[src/rtl/acc_cpu_pkg.sv]
// ---------------------------------------------------------------------------
// acc_cpu_pkg : shared widths, opcodes, ALU codes and sequencer states
// Rev 1.0
// ---------------------------------------------------------------------------
`default_nettype none

package acc_cpu_pkg;

    localparam int ADDR_W = 12;
    localparam int DATA_W = 16;

    localparam logic [3:0] OP_NOP   = 4'h0;
    localparam logic [3:0] OP_LDAC  = 4'h1;
    localparam logic [3:0] OP_STAC  = 4'h2;
    localparam logic [3:0] OP_ADD   = 4'h3;
    localparam logic [3:0] OP_SUB   = 4'h4;
    localparam logic [3:0] OP_DECAC = 4'h5;
    localparam logic [3:0] OP_SHR2  = 4'h6;
    localparam logic [3:0] OP_SHR3  = 4'h7;
    localparam logic [3:0] OP_SHR4  = 4'h8;
    localparam logic [3:0] OP_MVACR = 4'h9;
    localparam logic [3:0] OP_JMP   = 4'hA;
    localparam logic [3:0] OP_JMPZ  = 4'hB;
    localparam logic [3:0] OP_JMPNZ = 4'hC;
    localparam logic [3:0] OP_HALT  = 4'hF;

    localparam logic [2:0] ALU_NOP    = 3'd0;
    localparam logic [2:0] ALU_DECAC  = 3'd1;
    localparam logic [2:0] ALU_SHIFT4 = 3'd2;
    localparam logic [2:0] ALU_SHIFT3 = 3'd3;
    localparam logic [2:0] ALU_SHIFT2 = 3'd4;
    localparam logic [2:0] ALU_ADD    = 3'd5;
    localparam logic [2:0] ALU_SUB    = 3'd6;

    typedef enum logic [2:0] {
        FETCH  = 3'd0,
        DECODE = 3'd1,
        EXEC   = 3'd2,
        ALU_WB = 3'd3,
        MEM    = 3'd4,
        HALT   = 3'd5
    } state_t;

    function automatic logic [2:0] alu_map(input logic [3:0] opcode);
        case (opcode)
            OP_ADD:   alu_map = ALU_ADD;
            OP_SUB:   alu_map = ALU_SUB;
            OP_DECAC: alu_map = ALU_DECAC;
            OP_SHR2:  alu_map = ALU_SHIFT2;
            OP_SHR3:  alu_map = ALU_SHIFT3;
            OP_SHR4:  alu_map = ALU_SHIFT4;
            default:  alu_map = ALU_NOP;
        endcase
    endfunction

endpackage

`default_nettype wire

[src/rtl/acc_control_unit.sv]
// ---------------------------------------------------------------------------
// acc_control_unit : multicycle fetch/decode/execute sequencer, owns PC/IR/Z
// Rev 1.0
// ---------------------------------------------------------------------------
`default_nettype none

module acc_control_unit #(
    parameter int                ADDR_W   = acc_cpu_pkg::ADDR_W,
    parameter int                DATA_W   = acc_cpu_pkg::DATA_W,
    parameter logic [ADDR_W-1:0] RESET_PC = '0
) (
    input  logic              clk,
    input  logic              rst_n,
    input  logic [DATA_W-1:0] mem_rdata,
    input  logic              mem_ack,
    output logic              mem_req,
    output logic              mem_we,
    output logic [ADDR_W-1:0] mem_addr,
    output logic [2:0]        alu_op,
    input  logic              alu_z,
    output logic              ac_load,
    output logic              ac_src,
    output logic              r_load,
    output logic              halted,
    output logic              illegal
);
    import acc_cpu_pkg::*;

    state_t              r_state, w_state_nxt;
    logic [ADDR_W-1:0]   r_pc, w_pc_nxt;
    logic [DATA_W-1:0]   r_ir, w_ir_nxt;
    logic                r_z, w_z_nxt;
    logic [3:0]          w_opcode;
    logic [ADDR_W-1:0]   w_operand;

    assign w_opcode  = r_ir[DATA_W-1 -: 4];
    assign w_operand = r_ir[ADDR_W-1:0];

    always_ff @(posedge clk or negedge rst_n) begin
        if (!rst_n) begin
            r_state <= FETCH;
            r_pc    <= RESET_PC;
            r_ir    <= '0;
            r_z     <= 1'b0;
        end else begin
            r_state <= w_state_nxt;
            r_pc    <= w_pc_nxt;
            r_ir    <= w_ir_nxt;
            r_z     <= w_z_nxt;
        end
    end

    always_comb begin
        w_state_nxt = r_state;
        w_pc_nxt    = r_pc;
        w_ir_nxt    = r_ir;
        w_z_nxt     = r_z;
        mem_req     = 1'b0;
        mem_we      = 1'b0;
        mem_addr    = '0;
        alu_op      = ALU_NOP;
        ac_load     = 1'b0;
        ac_src      = 1'b0;
        r_load      = 1'b0;
        halted      = 1'b0;
        illegal     = 1'b0;

        case (r_state)
            FETCH: begin
                mem_req  = 1'b1;
                mem_addr = r_pc;
                if (mem_ack) begin
                    w_ir_nxt    = mem_rdata;
                    w_pc_nxt    = r_pc + 1'b1;
                    w_state_nxt = DECODE;
                end
            end
            DECODE: begin
                w_state_nxt = FETCH;
                case (w_opcode)
                    OP_ADD, OP_SUB, OP_DECAC,
                    OP_SHR2, OP_SHR3, OP_SHR4: w_state_nxt = EXEC;
                    OP_LDAC, OP_STAC:          w_state_nxt = MEM;
                    OP_MVACR:                  r_load = 1'b1;
                    OP_JMP:                    w_pc_nxt = w_operand;
                    OP_JMPZ:  if (r_z)         w_pc_nxt = w_operand;
                    OP_JMPNZ: if (!r_z)        w_pc_nxt = w_operand;
                    OP_HALT:                   w_state_nxt = HALT;
                    OP_NOP:                    w_state_nxt = FETCH;
                    default:                   illegal = 1'b1;
                endcase
            end
            EXEC: begin
                alu_op      = alu_map(w_opcode);
                w_state_nxt = ALU_WB;
            end
            ALU_WB: begin
                alu_op      = alu_map(w_opcode);
                ac_load     = 1'b1;
                w_z_nxt     = alu_z;
                w_state_nxt = FETCH;
            end
            MEM: begin
                mem_req  = 1'b1;
                mem_addr = w_operand;
                mem_we   = (w_opcode == OP_STAC);
                if (mem_ack) begin
                    ac_load     = (w_opcode == OP_LDAC);
                    ac_src      = (w_opcode == OP_LDAC);
                    w_state_nxt = FETCH;
                end
            end
            HALT: halted = 1'b1;
            default: w_state_nxt = FETCH;
        endcase

        // The registered state resets to FETCH, so outputs are forced quiet while reset is held.
        if (!rst_n) begin
            mem_req  = 1'b0;
            mem_we   = 1'b0;
            mem_addr = '0;
            alu_op   = ALU_NOP;
            ac_load  = 1'b0;
            ac_src   = 1'b0;
            r_load   = 1'b0;
            halted   = 1'b0;
            illegal  = 1'b0;
        end
    end

endmodule

`default_nettype wire
[config.mk]
export PLATFORM = asap7
export DESIGN_NAME = acc_control_unit
export DESIGN_NICKNAME = d
export VERILOG_FILES = /design/src/rtl/acc_cpu_pkg.sv /design/src/rtl/acc_control_unit.sv
export SDC_FILE = /design/constraint.sdc
export NUM_CORES = 1
export LEC_CHECK = 0
export ABC_CLOCK_PERIOD_IN_PS = 210
export BUFFER_PORTS_ARGS = -buffer_cell BUFx2_ASAP7_75t_R
export CORE_MARGIN = 1.2
export CORE_UTILIZATION = 35
export CORNER = BC
export DETAILED_ROUTE_END_ITERATION = 10
export PLACE_DENSITY = 0.59
export SYNTH_ARGS = -nofsm -noshare
export SYNTH_HDL_FRONTEND = slang
export SYNTH_SLANG_ARGS = --single-unit
[constraint.sdc]
# times in ps, capacitances in fF
create_clock -name clk -period 210 [get_ports clk]
set_input_delay 10.5 -clock clk [delete_from_list [all_inputs] [get_ports clk]]
set_output_delay 10.5 -clock clk [all_outputs]
set_load 3 [all_outputs]
[asap7_excerpts/config.mk]
# Some lines of asap7/config.mk
# A value set with ?= is a default, which the design's own settings replace.
export DONT_USE_CELLS          = *x1p*_ASAP7* *xp*_ASAP7*
export DONT_USE_CELLS          += SDF* ICG*
export MIN_ROUTING_LAYER       ?= M2
export MIN_CLK_ROUTING_LAYER   ?= M4
export MAX_ROUTING_LAYER       ?= M7
[asap7_excerpts/tech.lef]
# Some lines of asap7/lef/asap7_tech_1x_201209.lef
LAYER M2
  TYPE ROUTING ;
  DIRECTION HORIZONTAL ;
  WIDTH 0.018 ;
  PITCH 0.045 0.036 ;
END M2
LAYER M3
  TYPE ROUTING ;
  DIRECTION VERTICAL ;
  PITCH 0.036 ;
  WIDTH 0.018 ;
END M3
LAYER M4
  TYPE ROUTING ;
  DIRECTION HORIZONTAL ;
  PITCH 0.048 ;
  WIDTH 0.024 ;
END M4
LAYER M5
  TYPE ROUTING ;
  DIRECTION VERTICAL ;
  PITCH 0.048 ;
  WIDTH 0.024 ;
END M5
LAYER M6
  TYPE ROUTING ;
  DIRECTION HORIZONTAL ;
  PITCH 0.064 ;
  WIDTH 0.032 ;
END M6
LAYER M7
  TYPE ROUTING ;
  DIRECTION VERTICAL ;
  PITCH 0.064 ;
  WIDTH 0.032 ;
  TYPE ROUTING ;
  DIRECTION VERTICAL ;
END M7
# Some lines of asap7/lef/asap7sc7p5t_28_R_1x_220121a.lef
SITE asap7sc7p5t
  CLASS CORE ;
  SIZE 0.054 BY 0.270 ;
END asap7sc7p5t
[asap7_excerpts/setRC.tcl]
# Some lines of asap7/setRC.tcl
# kohm/um and fF/um, for estimates until the routed wires are extracted.
set_layer_rc -layer M2 -resistance 4.62311E-02 -capacitance 1.84542E-01
set_layer_rc -layer M3 -resistance 3.63251E-02 -capacitance 1.53955E-01
set_layer_rc -layer M4 -resistance 2.03083E-02 -capacitance 1.89434E-01
set_layer_rc -layer M5 -resistance 1.93005E-02 -capacitance 1.71593E-01
set_layer_rc -layer M6 -resistance 1.18619E-02 -capacitance 1.76146E-01
set_layer_rc -layer M7 -resistance 1.25311E-02 -capacitance 1.47030E-01
set_wire_rc -signal -resistance 3.23151E-02 -capacitance 1.73323E-01
set_wire_rc -clock -resistance 5.13971E-02 -capacitance 1.44549E-01
[asap7_excerpts/cells.lib]
/* Excerpt of the cell library that the flow read, with its values unchanged. It holds, for a
   selection of cell families, the type with the most total area after synthesis of the first run.
   Some cells of the worst setup path after layout of the first run are included. Some of that
   path's arcs have their delay table, with only the index points near the path's slews and loads.
   Where several tables fit an arc's edges, the slowest sets its delay; tables that set no delay on
   this path are left out. The other tables are samples, cut to their first index points. All files
   have the units and conditions of the first. Everything else is left out. */
/* asap7/lib/NLDM/asap7sc7p5t_AO_RVT_FF_nldm_211120.lib.gz */
library (asap7sc7p5t_AO_RVT_FF_nldm_211120) {
  delay_model : table_lookup;
  capacitive_load_unit (1,ff);
  leakage_power_unit : "1pW";
  time_unit : "1ps";
  voltage_unit : "1V";
  nom_temperature : 0;
  nom_voltage : 0.77;
  operating_conditions (PVT_0P77V_0C) {
    process : 1;
    temperature : 0;
    voltage : 0.77;
  }
  lu_table_template (delay_template_7x7_x1) {
    variable_1 : input_net_transition;
    variable_2 : total_output_net_capacitance;
  }
  power_lut_template (power_template_7x7_x1) {
    variable_1 : input_transition_time;
    variable_2 : total_output_net_capacitance;
  }
  cell (AO21x1_ASAP7_75t_R) {
    area : 0.08748;
    leakage_power () {
      value : 82.0151;
    }
    pin (Y) {
      direction : output;
      function : "(A1 * A2) + (B)";
      max_capacitance : 46.08;
      internal_power () {
        related_pin : "B";
        when : "(!A1 * !A2)";
        rise_power (power_template_7x7_x1) {
          index_1 ("5, 10");
          index_2 ("0.72, 1.44, 2.88");
          values ( \
            "0.124563, 0.130423, 0.135505", \
            "0.118582, 0.123404, 0.128664" \
          );
        }
      }
    }
    pin (A1) {
      direction : input;
      capacitance : 0.620008;
      rise_capacitance : 0.620008;
      fall_capacitance : 0.611597;
    }
    pin (A2) {
      direction : input;
      capacitance : 0.634173;
      rise_capacitance : 0.634173;
      fall_capacitance : 0.634001;
    }
    pin (B) {
      direction : input;
      capacitance : 0.634463;
      rise_capacitance : 0.626818;
      fall_capacitance : 0.634463;
    }
  }
  cell (AO21x2_ASAP7_75t_R) {
    area : 0.10206;
    pin (Y) {
      direction : output;
      function : "(A1 * A2) + (B)";
      max_capacitance : 92.16;
      timing () {
        related_pin : "B";
        timing_sense : positive_unate;
        timing_type : combinational;
        when : "(!A1 * A2)";
        cell_rise (delay_template_7x7_x1) {
          index_1 ("10, 20, 40");
          index_2 ("1.44, 2.88");
          values ( \
            "13.3961, 15.6574", \
            "15.9764, 18.2653", \
            "19.4953, 21.8314" \
          );
        }
      }
    }
    pin (A1) {
      direction : input;
      capacitance : 0.619635;
      rise_capacitance : 0.619635;
      fall_capacitance : 0.612907;
    }
    pin (A2) {
      direction : input;
      capacitance : 0.635558;
      rise_capacitance : 0.635482;
      fall_capacitance : 0.635558;
    }
    pin (B) {
      direction : input;
      capacitance : 0.635811;
      rise_capacitance : 0.628616;
      fall_capacitance : 0.635811;
    }
  }
}
/* asap7/lib/NLDM/asap7sc7p5t_INVBUF_RVT_FF_nldm_220122.lib.gz */
library (asap7sc7p5t_INVBUF_RVT_FF_nldm_211120) {
  lu_table_template (delay_template_7x7_x1) {
    variable_1 : input_net_transition;
    variable_2 : total_output_net_capacitance;
  }
  cell (BUFx6f_ASAP7_75t_R) {
    area : 0.1458;
    pin (Y) {
      direction : output;
      function : "A";
      max_capacitance : 184.32;
      timing () {
        related_pin : "A";
        timing_sense : positive_unate;
        timing_type : combinational;
        cell_rise (delay_template_7x7_x1) {
          index_1 ("5, 10, 20");
          index_2 ("2.88, 5.76, 11.52");
          values ( \
            "11.1796, 12.8783, 15.8158", \
            "12.7552, 14.4453, 17.3573", \
            "15.2904, 17.0001, 19.9247" \
          );
        }
      }
    }
    pin (A) {
      direction : input;
      capacitance : 1.33316;
      rise_capacitance : 1.33316;
      fall_capacitance : 1.32962;
    }
  }
}
/* asap7/lib/NLDM/asap7sc7p5t_OA_RVT_FF_nldm_211120.lib.gz */
library (asap7sc7p5t_OA_RVT_FF_nldm_211120) {
  cell (OAI22x1_ASAP7_75t_R) {
    area : 0.1458;
    leakage_power () {
      value : 120.078;
    }
    pin (Y) {
      direction : output;
      function : "(!A1 * !A2) + (!B1 * !B2)";
      max_capacitance : 46.08;
    }
    pin (A1) {
      direction : input;
      capacitance : 1.19764;
      rise_capacitance : 1.18129;
      fall_capacitance : 1.19764;
    }
    pin (A2) {
      direction : input;
      capacitance : 1.33519;
      rise_capacitance : 1.33519;
      fall_capacitance : 1.33423;
    }
    pin (B1) {
      direction : input;
      capacitance : 1.10439;
      rise_capacitance : 1.10301;
      fall_capacitance : 1.10439;
    }
    pin (B2) {
      direction : input;
      capacitance : 1.24926;
      rise_capacitance : 1.24926;
      fall_capacitance : 1.23281;
    }
  }
}
/* asap7/lib/NLDM/asap7sc7p5t_SIMPLE_RVT_FF_nldm_211120.lib.gz */
library (asap7sc7p5t_SIMPLE_RVT_FF_nldm_250407) {
  lu_table_template (delay_template_7x7) {
    variable_1 : input_net_transition;
    variable_2 : total_output_net_capacitance;
  }
  cell (AND3x1_ASAP7_75t_R) {
    area : 0.08748;
    cell_leakage_power : 64.4823;
    leakage_power () {
      value : 64.4823;
    }
    pin (Y) {
      direction : output;
      function : "(A * B * C)";
      max_capacitance : 46.08;
    }
    pin (A) {
      direction : input;
      capacitance : 0.653322;
      rise_capacitance : 0.652422;
      fall_capacitance : 0.653322;
    }
    pin (B) {
      direction : input;
      capacitance : 0.612447;
      rise_capacitance : 0.612447;
      fall_capacitance : 0.601276;
    }
    pin (C) {
      direction : input;
      capacitance : 0.645417;
      rise_capacitance : 0.645417;
      fall_capacitance : 0.633478;
    }
  }
  cell (AND3x4_ASAP7_75t_R) {
    area : 0.20412;
    pin (Y) {
      direction : output;
      function : "(A * B * C)";
      max_capacitance : 184.32;
      timing () {
        related_pin : "A";
        timing_sense : positive_unate;
        timing_type : combinational;
        cell_rise (delay_template_7x7) {
          index_1 ("10, 20");
          index_2 ("2.88, 5.76");
          values ( \
            "20.2761, 23.2272", \
            "23.0439, 25.983" \
          );
        }
      }
    }
    pin (A) {
      direction : input;
      capacitance : 1.08526;
      rise_capacitance : 1.08323;
      fall_capacitance : 1.08526;
    }
    pin (B) {
      direction : input;
      capacitance : 1.04071;
      rise_capacitance : 1.04071;
      fall_capacitance : 1.00843;
    }
    pin (C) {
      direction : input;
      capacitance : 1.07619;
      rise_capacitance : 1.07619;
      fall_capacitance : 1.0428;
    }
  }
  cell (NAND2x2_ASAP7_75t_R) {
    area : 0.1458;
    pin (Y) {
      direction : output;
      function : "(!A) + (!B)";
      max_capacitance : 92.16;
      timing () {
        related_pin : "B";
        timing_sense : negative_unate;
        timing_type : combinational;
        cell_fall (delay_template_7x7) {
          index_1 ("10, 20");
          index_2 ("1.44, 2.88, 5.76");
          values ( \
            "6.33679, 8.18775, 11.2237", \
            "7.66387, 10.1078, 13.9841" \
          );
        }
      }
    }
    pin (A) {
      direction : input;
      capacitance : 2.09909;
      rise_capacitance : 2.09909;
      fall_capacitance : 2.03619;
    }
    pin (B) {
      direction : input;
      capacitance : 2.22176;
      rise_capacitance : 2.21795;
      fall_capacitance : 2.22176;
    }
  }
  cell (NOR2x2_ASAP7_75t_R) {
    area : 0.1458;
    pin (Y) {
      direction : output;
      function : "(!A * !B)";
      max_capacitance : 92.16;
      timing () {
        related_pin : "B";
        timing_sense : negative_unate;
        timing_type : combinational;
        cell_rise (delay_template_7x7) {
          index_1 ("10, 20, 40");
          index_2 ("1.44, 2.88");
          values ( \
            "7.48035, 9.57951", \
            "9.25752, 12.0381", \
            "11.6423, 15.2468" \
          );
        }
      }
    }
    pin (A) {
      direction : input;
      capacitance : 2.10831;
      rise_capacitance : 2.03878;
      fall_capacitance : 2.10831;
    }
    pin (B) {
      direction : input;
      capacitance : 2.22658;
      rise_capacitance : 2.22658;
      fall_capacitance : 2.22236;
    }
  }
  cell (OR4x1_ASAP7_75t_R) {
    area : 0.10206;
    pin (Y) {
      direction : output;
      function : "(A) + (B) + (C) + (D)";
      max_capacitance : 46.08;
      timing () {
        related_pin : "B";
        timing_sense : positive_unate;
        timing_type : combinational;
        cell_fall (delay_template_7x7) {
          index_1 ("10, 20");
          index_2 ("1.44, 2.88, 5.76");
          values ( \
            "27.5613, 32.2623, 40.1823", \
            "29.6945, 34.3977, 42.3257" \
          );
        }
      }
    }
    pin (A) {
      direction : input;
      capacitance : 0.65693;
      rise_capacitance : 0.65693;
      fall_capacitance : 0.65538;
    }
    pin (B) {
      direction : input;
      capacitance : 0.613645;
      rise_capacitance : 0.602144;
      fall_capacitance : 0.613645;
    }
    pin (C) {
      direction : input;
      capacitance : 0.612334;
      rise_capacitance : 0.599666;
      fall_capacitance : 0.612334;
    }
    pin (D) {
      direction : input;
      capacitance : 0.630443;
      rise_capacitance : 0.61667;
      fall_capacitance : 0.630443;
    }
  }
}
/* asap7/lib/NLDM/asap7sc7p5t_SEQ_RVT_FF_nldm_220123.lib */
library (asap7sc7p5t_SEQ_RVT_FF_nldm_220123) {
  lu_table_template (delay_template_7x7) {
    variable_1 : input_net_transition;
    variable_2 : total_output_net_capacitance;
  }
  power_lut_template (passive_power_template_7x1) {
    variable_1 : input_transition_time;
  }
  cell (DFFASRHQNx1_ASAP7_75t_R) {
    area : 0.37908;
    leakage_power () {
      value : 190.671;
    }
    pin (QN) {
      direction : output;
      function : "IQN";
      max_capacitance : 46.08;
      timing () {
        related_pin : "CLK";
        timing_sense : non_unate;
        timing_type : rising_edge;
        cell_rise (delay_template_7x7) {
          index_1 ("20, 40");
          index_2 ("1.44, 2.88, 5.76");
          values ( \
            "44.7092, 50.5411, 60.2201", \
            "48.6359, 54.4694, 64.1477" \
          );
        }
      }
    }
    pin (CLK) {
      direction : input;
      capacitance : 0.503152;
      rise_capacitance : 0.503152;
      fall_capacitance : 0.502958;
      internal_power () {
        when : "(!D * !RESETN * !SETN * !QN)";
        rise_power (passive_power_template_7x1) {
          index_1 ("5, 10");
          values ( \
            "0.3345, 0.32966" \
          );
        }
      }
    }
    pin (D) {
      direction : input;
      capacitance : 0.623429;
      rise_capacitance : 0.623429;
      fall_capacitance : 0.620511;
    }
    pin (RESETN) {
      direction : input;
      capacitance : 0.802909;
      rise_capacitance : 0.802909;
      fall_capacitance : 0.800303;
    }
    pin (SETN) {
      direction : input;
      capacitance : 1.16446;
      rise_capacitance : 1.16211;
      fall_capacitance : 1.16446;
    }
    ff (IQN,IQNN) {
      clear : "!SETN";
      clocked_on : "CLK";
      next_state : "!D";
      preset : "!RESETN";
    }
  }
}
* After elaboration in Yosys (flattened, before gate mapping) *
Index checks and enable logic that the tools add are counted.

word-level totals
  bits in registers = 32
  input port bits = 20
  logic and storage cells = 71

operators by class
  add/sub/neg operators = 1
  eq/ne operators = 23
  muxes and demuxes = 31
  bitwise gates (word level) = 1
  reductions and logical operators = 11

operators with widths
  kind                                                   number
  two-way mux 12 bit                                     4
  one-hot mux 12 bit (2 select lines)                    2
  one-hot mux 12 bit (3 select lines)                    1
  == test 4 bit, second input constant                   6
  one-hot mux 3 bit (6 select lines)                     1
  == test 4 x 3 -> 1 bit, second input constant          4
  two-way mux 1 bit                                      16
  one-hot mux 3 bit (5 select lines)                     1
  OR reduction 14 bit                                    1
  adder 12 x 1 -> 12 bit, second input constant          1
  two-way mux 3 bit                                      4
  one-hot mux 3 bit (3 select lines)                     1
  == test 4 x 2 -> 1 bit, second input constant          2
  == test 3 x 2 -> 1 bit, second input constant          2
  == test 3 bit, second input constant                   2
  inequality test 3 bit, second input constant           2
  OR reduction 2 bit                                     3
  OR reduction 6 bit                                     1
  AND reduction 5 bit                                    1
  == test 4 x 1 -> 1 bit, second input constant          1
  zero test 4 bit                                        1
  inequality test 2 bit, second input constant           2
  inequality test 4 x 2 -> 1 bit, second input constant  1
  == test 3 x 1 -> 1 bit, second input constant          1
  6 further kinds                                        6

* Longest topological paths before layout *
Gate-level depths: netlist of the first run.

  depth in word-level cells = 5
  gate-level depth with buffers = 7
  depth with buffers taken out = 5

* Worst setup path after synthesis of the first run *
Ideal clock, no wire load.

  path type = reg-to-reg
  start point = register r_pc[1]
  end point = register r_pc[11]
  setup time = 5.3 ps
  arrival time = 184.3 ps
  path slack = 20.4 ps
  cell stages (with the launch flop) = 6
  path buffers = 0
  clock period less this slack = 189.6 ps
  cell sequence = DFFASRHQNx1 OR3x2 OR3x2 OR4x1 AO22x1 AO22x2

on the way
  cells in the longest elaborated chain, start to end = 3

RTL lines
  what                                 line                    text
  start: declaration                   acc_control_unit.sv:30  logic [ADDR_W-1:0] r_pc, w_pc_nxt;
  start signal: assignment             acc_control_unit.sv:47  r_pc <= w_pc_nxt;
  adder 12 x 1 -> 12 bit               acc_control_unit.sv:74  w_pc_nxt = r_pc + 1'b1;
  two-way mux 12 bit                   acc_control_unit.sv:72  if (mem_ack) begin
  one-hot mux 12 bit (2 select lines)  acc_control_unit.sv:68  case (r_state)

No other way between the ends. The select of a mux whose other input is x is not followed.
A chain may end at the register's enable or synchronous reset.

* Worst setup path in the final report of the first run *
  start point = register r_state[1]
  end point = output ac_load

on the way
  cells in the longest elaborated chain, start to end = 3
  elaborated cells on any way between the ends = 4
  classes of those cells = 2 x eq/ne; 2 x mux

RTL lines
  what                                                     line                     text
  start: declaration                                       acc_control_unit.sv:29   state_t r_state, w_state_nxt;
  start signal: assignment                                 acc_control_unit.sv:46   r_state <= w_state_nxt;
  == test 3 bit or == test 3 x 2 -> 1 bit (tied branches)  acc_control_unit.sv:68
  one-hot mux 1 bit (2 select lines) (*)                   acc_control_unit.sv:68
  two-way mux 1 bit (*)                                    acc_control_unit.sv:118  if (!rst_n) begin
  end: declaration                                         acc_control_unit.sv:21   output logic ac_load,

Every way passes the cells marked *; elsewhere a longest branch is shown, timed or not.

* Use of the excerpt's cells after synthesis of the first run *
instances and area
  cell                           number  area (um^2)
  DFFASRHQNx1                    32      12.131
  AO21x1                         24      2.100
  OAI22x1                        9       1.312
  AND3x1                         14      1.225
  OR4x1                          3       0.306
  BUFx6f                         2       0.292
  NAND2x2                        2       0.292
  NOR2x2                         1       0.146
  AO21x2                         1       0.102
  types not in the excerpt (29)  127     11.795
  total                          215     29.699

* Cell delays on the worst setup path of the routed design of the first run *
Loads are pin plus wire capacitance. Wire resistance can move a delay away from a plain table lookup.

launch
  path type = reg-to-output
  launch clock arrival = 37.5 ps

arcs
  cell         arc        transitions   wire delay to the input (ps)  input transition (ps)  output load (fF)  arc delay (ps)
  DFFASRHQNx1  CLK to QN  rise to rise  0.0                           23.3                   1.55              45.8
  BUFx3        A to Y     rise to rise  0.2                           19.1                   7.19              21.1
  AND3x4       A to Y     rise to rise  0.6                           18.3                   3.09              22.7
  NAND2x2      B to Y     rise to fall  0.2                           11.1                   2.81              8.2
  OR4x1        B to Y     fall to fall  0.4                           11.3                   2.33              30.6
  NOR2x2       B to Y     fall to rise  0.3                           18.7                   1.69              9.4
  AO21x2       B to Y     rise to rise  0.2                           12.0                   1.42              13.8
  BUFx6f       A to Y     rise to rise  0.1                           8.7                    3.16              12.4

at the end point
  arrival time = 203.8 ps
  required time = 199.5 ps
  path slack = -4.3 ps

==> results of run 1 <==
[per-layer routing]
layer / routed length [um] / vias to the layer above / track usage [%]
M7: 0 / - / 0
M6: 0 / 0 / 0
M2: 281 / 1424 / 15.7
M5: 26 / 0 / 1.73
M3: 333 / 147 / 12.5
M1: - / 991 / -
M4: 70 / 28 / 1.88
[worst max-delay path by stage]
stage / end / cells after the start
after floorplan: r_pc[11] / 5
after global placement: r_pc[9] / 4
after detailed placement: r_pc[9] / 4
after CTS: ac_load / 7
after global routing: ac_load / 7
final: ac_load / 7
[final cells by class]
type / count / area (um^2) / share of cell area [%]
inverters: 23 / 1.01 / 2.50
multi-input cells: 145 / 15.5 / 38.5
clock buffers: 6 / 0.598 / 1.48
clock inverters: 1 / 0.0875 / 0.217
tie cells: 32 / 1.40 / 3.47
repair buffers: 98 / 7.63 / 18.9
flip-flops and latches: 32 / 12.1 / 30.1
well taps: 66 / 1.92 / 4.78
[critical path, stage by stage, from the launching register on]
cell         delay (ps)
DFFASRHQNx1          46
BUFx3                21
AND3x4               23
NAND2x2               8
OR4x1                31
NOR2x2                9
AO21x2               14
BUFx6f               12
[what timing repair did]
action,4_1_cts,5_1_grt
pin swaps,2,1
resized for setup,6,1
setup endpoints to repair,16,13
hold buffers,28,1
hold endpoints to repair,22,3
setup buffers,6,2
[flip-flops by register name (all words and copies together) (netlist names)]
register	count
r_ir	16
r_pc	12
r_state	3
r_z	1
[cells by family (layout without fill, tap and decap cells)]
group,count (synthesis),count (layout)
buffers and inverters,37,128
AOI/OAI and AO/OA,70,70
other,1,32
xor gates and xnor gates,1,1
and+or+nand+nor,74,74
DFF,32,32
[synthesized netlist by cell type, drive strengths merged (3+ instances only)]
library cell,number
DFFASRHQN,32
AO21,25
INV,23
AND3,15
NOR2,15
BUF,14
OR3,11
AO22,9
NAND2,9
OAI22,9
AND4,7
AO32,7
OA211,6
AND2,5
OR2,5
OA21,4
OR4,4
OAI21,3
[stage by stage]
stage,cell area (um^2),power (uW)
2_1_floorplan,31.1,1230
3_3_place_gp,36.4,1410
3_5_place_dp,36.4,1410
4_1_cts,39.9,1610
5_1_grt,40.3,1700
6_report,40.3,1630
[power groups by stage]
| stage | Clock, uW | Sequential [uW] | Combinational [uW] |
|---|---|---|---|
| 4_1_cts | 153 | 498 | 959 |
| 5_1_grt | 159 | 506 | 1030 |
| 6_report | 151 | 498 | 984 |
| 3_5_place_dp | 0 | 510 | 898 |
| 3_3_place_gp | 0 | 509 | 897 |
| 2_1_floorplan | 0 | 515 | 714 |
==> results.cfg, run 1 <==
[die]
die_area_um2 = 135
die-width_um = 11.6
placement_rows = 33
die_height_um = 11.6
starting_density_of_the_core_pct = 36.5
pin_count = 42
coreArea_um2 = 81.3

[worst_setup_path]
timing.critical_path.from_type = flip-flop
r2r_setup_slack_ps = 8
timing.critical_path.fanout_max = 8
path_class = reg -> out
cp.required_ps = 200
worst_r2r_path_depth = 5
worstSetupEndpointType = primary output
r2r-end = r_pc[9]
cp_data_arrival_time_ps = 204
worstSetupStartpoint = r_state[1]
rr_startpoint = r_state[0]

[layout]
antenna_diode_instance_count = 0
num-nets-final = 357
finalNonFillerCells = 403
drive_gt1_share_pct = 42.1
area.growth.synth_to_final_pct = 35.7
layout.filler_cells = 462
mostFrequentLayoutCells = 74 x BUFx2, 32 x DFFASRHQNx1, 32 x TIEHIx1
finalCoreUtilization_pct = 49.6
mostFrequentLayoutCell = BUFx2

[logic_synthesis]
share_of_the_synthesized_area_in_compound_gates_ao_oa_aoi_oai_pct = 27.0
synth_adder_area_share_pct = 0
synth_cell_type_count = 38
synth.avg_cell_area_um2 = 0.138
synth_sequential_area_ratio_pct = 40.8
netlist_instances = 215
synth_area_leader_cell = DFFASRHQNx1
post_synth_and_or_nand_nor_area_fraction_pct = 23.6
synth-seq-cells = 32
synth_area_leaders = DFFASRHQNx1 41%, AO21x1 7.1%, OAI22x1 4.4%
area_fraction_of_the_dominant_cell_type_after_synthesis_pct = 40.8
synthesis.area_um2 = 29.7
synth_warn = 1
postSynth.asyncResetShare_pct = 100
largest_family_of_logic_cells_by_synthesized_area = compound AO/OA/AOI/OAI gates
synth-xor-area-share_pct = 0.540
yosys_most_used_dff = DFFASRHQNx1

[placed_design]
dpl.cell_count = 359
hpwlAfterDp_um = 507
place_ws_ps = 17.4
io_buffer_count = 41
gpl.final_weighted_congestion = 0.580

[clock_network]
clock_sink_count = 32
cts.htree.levels = 2
source_to_sink_clock_delay_at_the_later_pin_of_the_worst_skew_pair_ps = 38
cts-root-buf = BUFx2
clkTransAtPathRegs_ps = 23
numCtsBuffers = 5
tritoncts = done
cts_max_path_buffers = 2

[pwr]
switching_power_uw = 702
power.density_nw_per_um2 = 40500
vdd_drop_max_uv = 6440
p_seq_share_pct = 30.5
fraction_of_power_spent_switching_nets_pct = 43.0
internal_power_uw = 931
total_leakage_power_uw = 0.0204
combinationalPowerShare_pct = 60.3
pwr-share-clk_pct = 9.2

[timing]
period_share_pct = 102
finClkSkew_ps = 2.54
totalNegativeSetupSlack_ps = -4.27
slew_headroom_pct = 77.8
timing.final.crit_period_ps = 214
finalHoldViolations = 0
drv_slew = 0
post-route-worst-setup-slack_ps = -4.27
fin_hold_ws_ps = 3.00
finalSetupViolations = 1
maxClockFrequency_mhz = 4670
grt_setup_unrepaired = yes
tightestPinTransition_ps = 70.9

[global_routing]
grt.overflow.total = 0
grt_pass1_wl_mm = 1.15
first_global_vias = 2348
globalRouteTotalUtil_pct = 6.51
largest_net_degree_at_the_start_of_global_routing = 33

[route]
dr.first_iter.drc_count = 97
vias_per_cell = 6.43
ant_nets = 0
wl_per_cell_um = 1.76
postRouteWirelength_um = 711
detailed_route_via_count = 2590
drt_first_pass_iters = 4
drc_violations_left = 0

[hold_path]
worst_hold_path.endpoint = r_ir[3]
hold_path_startpoint = mem_rdata[3]
hold_class = in -> reg
min_path_cells = 4

[run]
max_cap_viol_count = 0

[run_status]
status = complete, but fails checks
failed_checks = setup timing
(Power assumes the default switching activity.)
==> run 2, diff against run 1 <==
--- a/config.mk
+++ b/config.mk
@@ -11,7 +11,7 @@
 export CORE_UTILIZATION = 35
 export CORNER = BC
 export DETAILED_ROUTE_END_ITERATION = 10
-export PLACE_DENSITY = 0.59
+export PLACE_DENSITY_LB_ADDON = 0.3
 export SYNTH_ARGS = -nofsm -noshare
 export SYNTH_HDL_FRONTEND = slang
 export SYNTH_SLANG_ARGS = --single-unit
==> constraint.sdc (replaced) <==
# times in ps, capacitances in fF
create_clock -name clk -period 210 [get_ports clk]
set_input_delay 10.5 -clock clk [delete_from_list [all_inputs] [get_ports clk]]
set_output_delay 10.5 -clock clk [all_outputs]
set_load 5 [all_outputs]
==> results.cfg, run 2 (synthesized netlist as in run 1, its figures left out) <==
[run_status]
status = finished clean

[die]
die-width_um = 11.6
starting_density_of_the_core_pct = 36.5
placement_rows = 33
die_area_um2 = 135
die_height_um = 11.6
coreArea_um2 = 81.3
pin_count = 42

[clock_network]
cts_max_path_buffers = 2
source_to_sink_clock_delay_at_the_later_pin_of_the_worst_skew_pair_ps = 37
numCtsBuffers = 5
clock_sink_count = 32
cts-root-buf = BUFx2
tritoncts = done
clkTransAtPathRegs_ps = 23
cts.htree.levels = 2

[layout]
largest_register_ff_count = 16
mostFrequentLayoutCells = 70 x BUFx2, 32 x DFFASRHQNx1, 32 x TIEHIx1
area.growth.synth_to_final_pct = 35.3
antenna_diode_instance_count = 0
drive_gt1_share_pct = 41.9
max_flop_register = r_ir
finalCoreUtilization_pct = 49.4
mostFrequentLayoutCell = BUFx2
layout.filler_cells = 446
regs_by_ff_count = r_ir (16), r_pc (12), r_state (3)
num-nets-final = 352

[worst_setup_path]
worst_r2r_path_depth = 7
worstSetupEndpoint = ac_load
worstSetupEndpointType = primary output
worstSetupStartpoint = r_state[1]
timing.critical_path.fanout_max = 4
timing.critical_path.from_type = flip-flop
rr_startpoint = r_state[0]
r2r_setup_slack_ps = 5
cp_data_arrival_time_ps = 196
r2r-end = r_pc[1]
cp.required_ps = 200
path_class = reg -> out

[placed_design]
gpl.final_weighted_congestion = 0.573
hpwlAfterDp_um = 495
io_buffer_count = 41

[timing]
grt_setup_unrepaired = yes
fin_hold_ws_ps = 1.96
timing.final.crit_period_ps = 206
finalSetupViolations = 0
drv_slew = 0
period_share_pct = 98.1
finalHoldViolations = 0
tightestPinTransition_ps = 62.8
slew_headroom_pct = 80.4
finClkSkew_ps = 3.02
maxClockFrequency_mhz = 4850

[run]
max_cap_viol_count = 0

[route]
detailed_route_via_count = 2590
drc_violations_left = 0
vias_per_cell = 6.51
dr.first_iter.drc_count = 69
wl_per_cell_um = 1.70
drt_first_pass_iters = 2
postRouteWirelength_um = 675
ant_nets = 0

[pwr]
total_leakage_power_uw = 0.0205
vdd_drop_max_uv = 7940
total_power_uw = 1650
power.density_nw_per_um2 = 41000

[global_routing]
first_global_vias = 2310
globalRouteTotalUtil_pct = 6.12
grt_pass1_wl_mm = 1.08
largest_net_degree_at_the_start_of_global_routing = 23
grt.overflow.total = 0

[hold_path]
hold_class = in -> async
run 2: changes by cell type in the layout (fill, tap and decap cells not counted), moves of 2 or more:
cell	delta
BUFx2	-4
BUFx3	-4
BUFx6f	+2
BUFx8	+2
run 2: power by group:
group	switching, uW	total [uW]	internal (uW)
Combinational	525	991	466
Clock	76.0	151	74.7
Sequential	116	504	388
run 2: per-layer routing:
layer / track usage [%] / vias up / routed length [um]
M7: 0 / - / 0
M6: 0 / 0 / 0
M5: 1.88 / 0 / 26
M4: 1.82 / 28 / 59
M3: 11.5 / 167 / 317
M2: 14.8 / 1414 / 272
M1: - / 981 / -
run 2: worst min-delay path by stage:
stage | end | start | slack [ps] | cells after the start
6_report | r_pc[8] | rst_n | 2 | 3
5_1_grt | r_z | rst_n | 2 | 3
4_1_cts | r_pc[10] | rst_n | 2 | 3
3_5_place_dp | r_ir[8] | mem_rdata[8] | 25 | 2
3_3_place_gp | r_ir[8] | mem_rdata[8] | 25 | 2
2_1_floorplan | r_ir[0] | rst_n | -6 | 0
run 2: layout make-up:
type                       count  area (um^2)  area share [%]
tie                           32         1.40            3.48
tap                           66         1.92            4.79
multi-input combinational    145         15.6            38.8
clock buffer                   7        0.714            1.78
sequential                    32         12.1            30.2
inverter                      23         1.01            2.50
timing repair buffer          93         7.39            18.4
run 2: critical path, cell delays in order (launching register included):
cell and delay, ps:
DFFASRHQNx1 55, AND3x4 25, NAND2x2 8, OR4x1 31, NOR2x2 9, AO21x2 14
BUFx6f 14
run 2: stage by stage:
stage	std cells	cell area, um^2	worst slack, ps	TNS (ps)
after floorplan	246	31.1	17.1	0
after global placement	359	36.4	21.1	0
after detailed placement	359	36.4	20.8	0
after CTS	394	39.3	-4.06	-5.15
after global routing	398	40.2	-2.51	-16.8
final	398	40.2	3.90	0
run 2: timing repair:
action	CTS	global route
hold endpoints to repair	49	0
resized for setup	3	12
pin swaps	0	4
hold buffers	27	0
endpoints found under the setup margin	12	15
setup buffers	1	4
==> run 3, diff against run 2 <==
--- a/config.mk
+++ b/config.mk
@@ -8,7 +8,7 @@
 export ABC_CLOCK_PERIOD_IN_PS = 210
 export BUFFER_PORTS_ARGS = -buffer_cell BUFx2_ASAP7_75t_R
 export CORE_MARGIN = 1.2
-export CORE_UTILIZATION = 35
+export CORE_UTILIZATION = 56
 export CORNER = BC
 export DETAILED_ROUTE_END_ITERATION = 10
 export PLACE_DENSITY_LB_ADDON = 0.3
==> results.cfg, run 3 (synthesized netlist as in run 1, its figures left out) <==
[hold_path]
hold_path_startpoint = mem_rdata[7]
hold_class = in -> reg
min_path_cells = 4
worst_hold_path.endpoint = r_ir[7]

[layout]
area.growth.synth_to_final_pct = 36.7
layout.filler_cells = 259
antenna_diode_instance_count = 0
regs_by_ff_count = r_ir (16), r_pc (12), r_state (3)
finalNonFillerCells = 392
mostFrequentLayoutCells = 62 x BUFx2, 40 x BUFx3, 32 x DFFASRHQNx1, 32 x TIEHIx1, 24 x AO21x1
max_flop_register = r_ir
largest_register_ff_count = 16
finish.instance_area_um2 = 40.6
multi_input_gate_area_in_the_final_layout_um2 = 15.6
drive_gt1_share_pct = 43.2
mostFrequentLayoutCell = BUFx2
num-nets-final = 359
regArea_um2 = 12.1

[timing]
totalNegativeSetupSlack_ps = -1.97
finalSetupViolations = 2
post-route-worst-setup-slack_ps = -1.30
finalHoldViolations = 0
fin_hold_ws_ps = 2.88
drv_slew = 0
timing.final.crit_period_ps = 211
tightestPinTransition_ps = 71.0
maxClockFrequency_mhz = 4730
slew_headroom_pct = 77.8
period_share_pct = 101
grt_setup_unrepaired = yes
finClkSkew_ps = 4.58

[pwr]
power.density_nw_per_um2 = 42200
combinationalPowerShare_pct = 60.0
vdd_drop_max_uv = 8560
total_leakage_power_uw = 0.0215
p_seq_share_pct = 29.1
internal_power_uw = 977
switching_power_uw = 738
pwr-share-clk_pct = 11.0
fraction_of_power_spent_switching_nets_pct = 43.0

[placed_design]
io_buffer_count = 41
dpl.cell_count = 345
placement.cell_area_um2 = 36.0
place_ws_ps = 18.7
gpl.final_weighted_congestion = 0.556
hpwlAfterDp_um = 451

[worst_setup_path]
path_class = reg -> out
cp.required_ps = 200
worstSetupStartpoint = r_state[1]
worst_r2r_path_depth = 7
r2r_setup_slack_ps = 6
cp_data_arrival_time_ps = 201
rr_startpoint = r_state[0]
r2r-end = r_pc[1]
timing.critical_path.from_type = flip-flop
worstSetupEndpointType = primary output
timing.critical_path.fanout_max = 4

[route]
wl_per_cell_um = 1.69
wl_m4_um = 77
drt_first_pass_iters = 4
wirelength_m2_um = 223
ant_nets = 0
drc_violations_left = 0
vias_per_cell = 6.72
dr.first_iter.drc_count = 42
postRouteWirelength_um = 664
detailed_route_via_count = 2635
dr_wl_m3_um = 337

[die]
pin_count = 42
die_height_um = 9.68
die_area_um2 = 93.7
coreArea_um2 = 50.8
starting_density_of_the_core_pct = 58.5
placement_rows = 26
die-width_um = 9.68

[run]
max_cap_viol_count = 0

[run_status]
status = complete, but fails checks
failed_checks = setup timing

[clock_network]
tritoncts = done
cts_max_path_buffers = 2
source_to_sink_clock_delay_at_the_later_pin_of_the_worst_skew_pair_ps = 40
clock_sink_count = 32
cts.htree.levels = 2
numCtsBuffers = 5
cts-root-buf = BUFx2
clkTransAtPathRegs_ps = 25

[global_routing]
grt.overflow.total = 0
largest_net_degree_at_the_start_of_global_routing = 41
globalRouteTotalUtil_pct = 9.10
grt_pass1_wl_mm = 1.09
first_global_vias = 2441
[run 3: metrics by stage]
step	total power [uW]	util, %
finish	1710	79.9
global route	1770	79.9
CTS	1670	78.8
floorplan	1260	-
detailed placement	1430	71.0
global placement	1420	71.0
[run 3: worst max path at each step]
stage | end | slack, ps | cells past startpoint
2_1_floorplan | ac_load | 17 | 7
3_3_place_gp | r_pc[11] | 20 | 4
3_5_place_dp | r_pc[9] | 19 | 4
4_1_cts | ac_load | -1 | 7
5_1_grt | ac_load | -8 | 7
6_report | ac_load | -1 | 7
[run 3: timing repair]
item / CTS / global route
hold buffers: 28 / 0
pin swaps: 2 / 2
resized for setup: 10 / 12
setup buffers: 7 / 4
endpoints found under the hold margin: 49 / 0
endpoints found under the setup margin: 16 / 23
[run 3: power groups by stage]
stage,clock network [uW],logic [uW],registers [uW]
after floorplan,0,742,515
after global placement,0,910,511
after detailed placement,0,915,512
after CTS,188,985,498
after global routing,196,1070,505
final,188,1030,498
[run 3: area by class of cell]
cell class	instances	area share, %
Clock buffer	7	2.05
Clock inverter	1	0.251
Multi-Input combinational cell	145	38.3
Tie cell	32	3.45
Inverter	23	2.48
Tap cell	52	3.73
Timing Repair Buffer	100	19.9
Sequential cell	32	29.9
[run 3: critical path, stage by stage, from the launching register on]
cell	delay (ps)
DFFASRHQNx1	47
BUFx3	18
AND3x4	21
NAND2x2	8
OR4x1	31
NOR2x2	9
AO21x2	14
BUFx6f	13
[run 3: per-layer routing]
layer / global-route usage [%] / part of all wire (%) / vias to the layer above
M4: 2.95 / 12 / 31
M7: 0 / 0 / -
M5: 2.93 / 3.9 / 0
M3: 18.5 / 51 / 204
M6: 0 / 0 / 0
M1: - / - / 996
M2: 19.9 / 34 / 1404
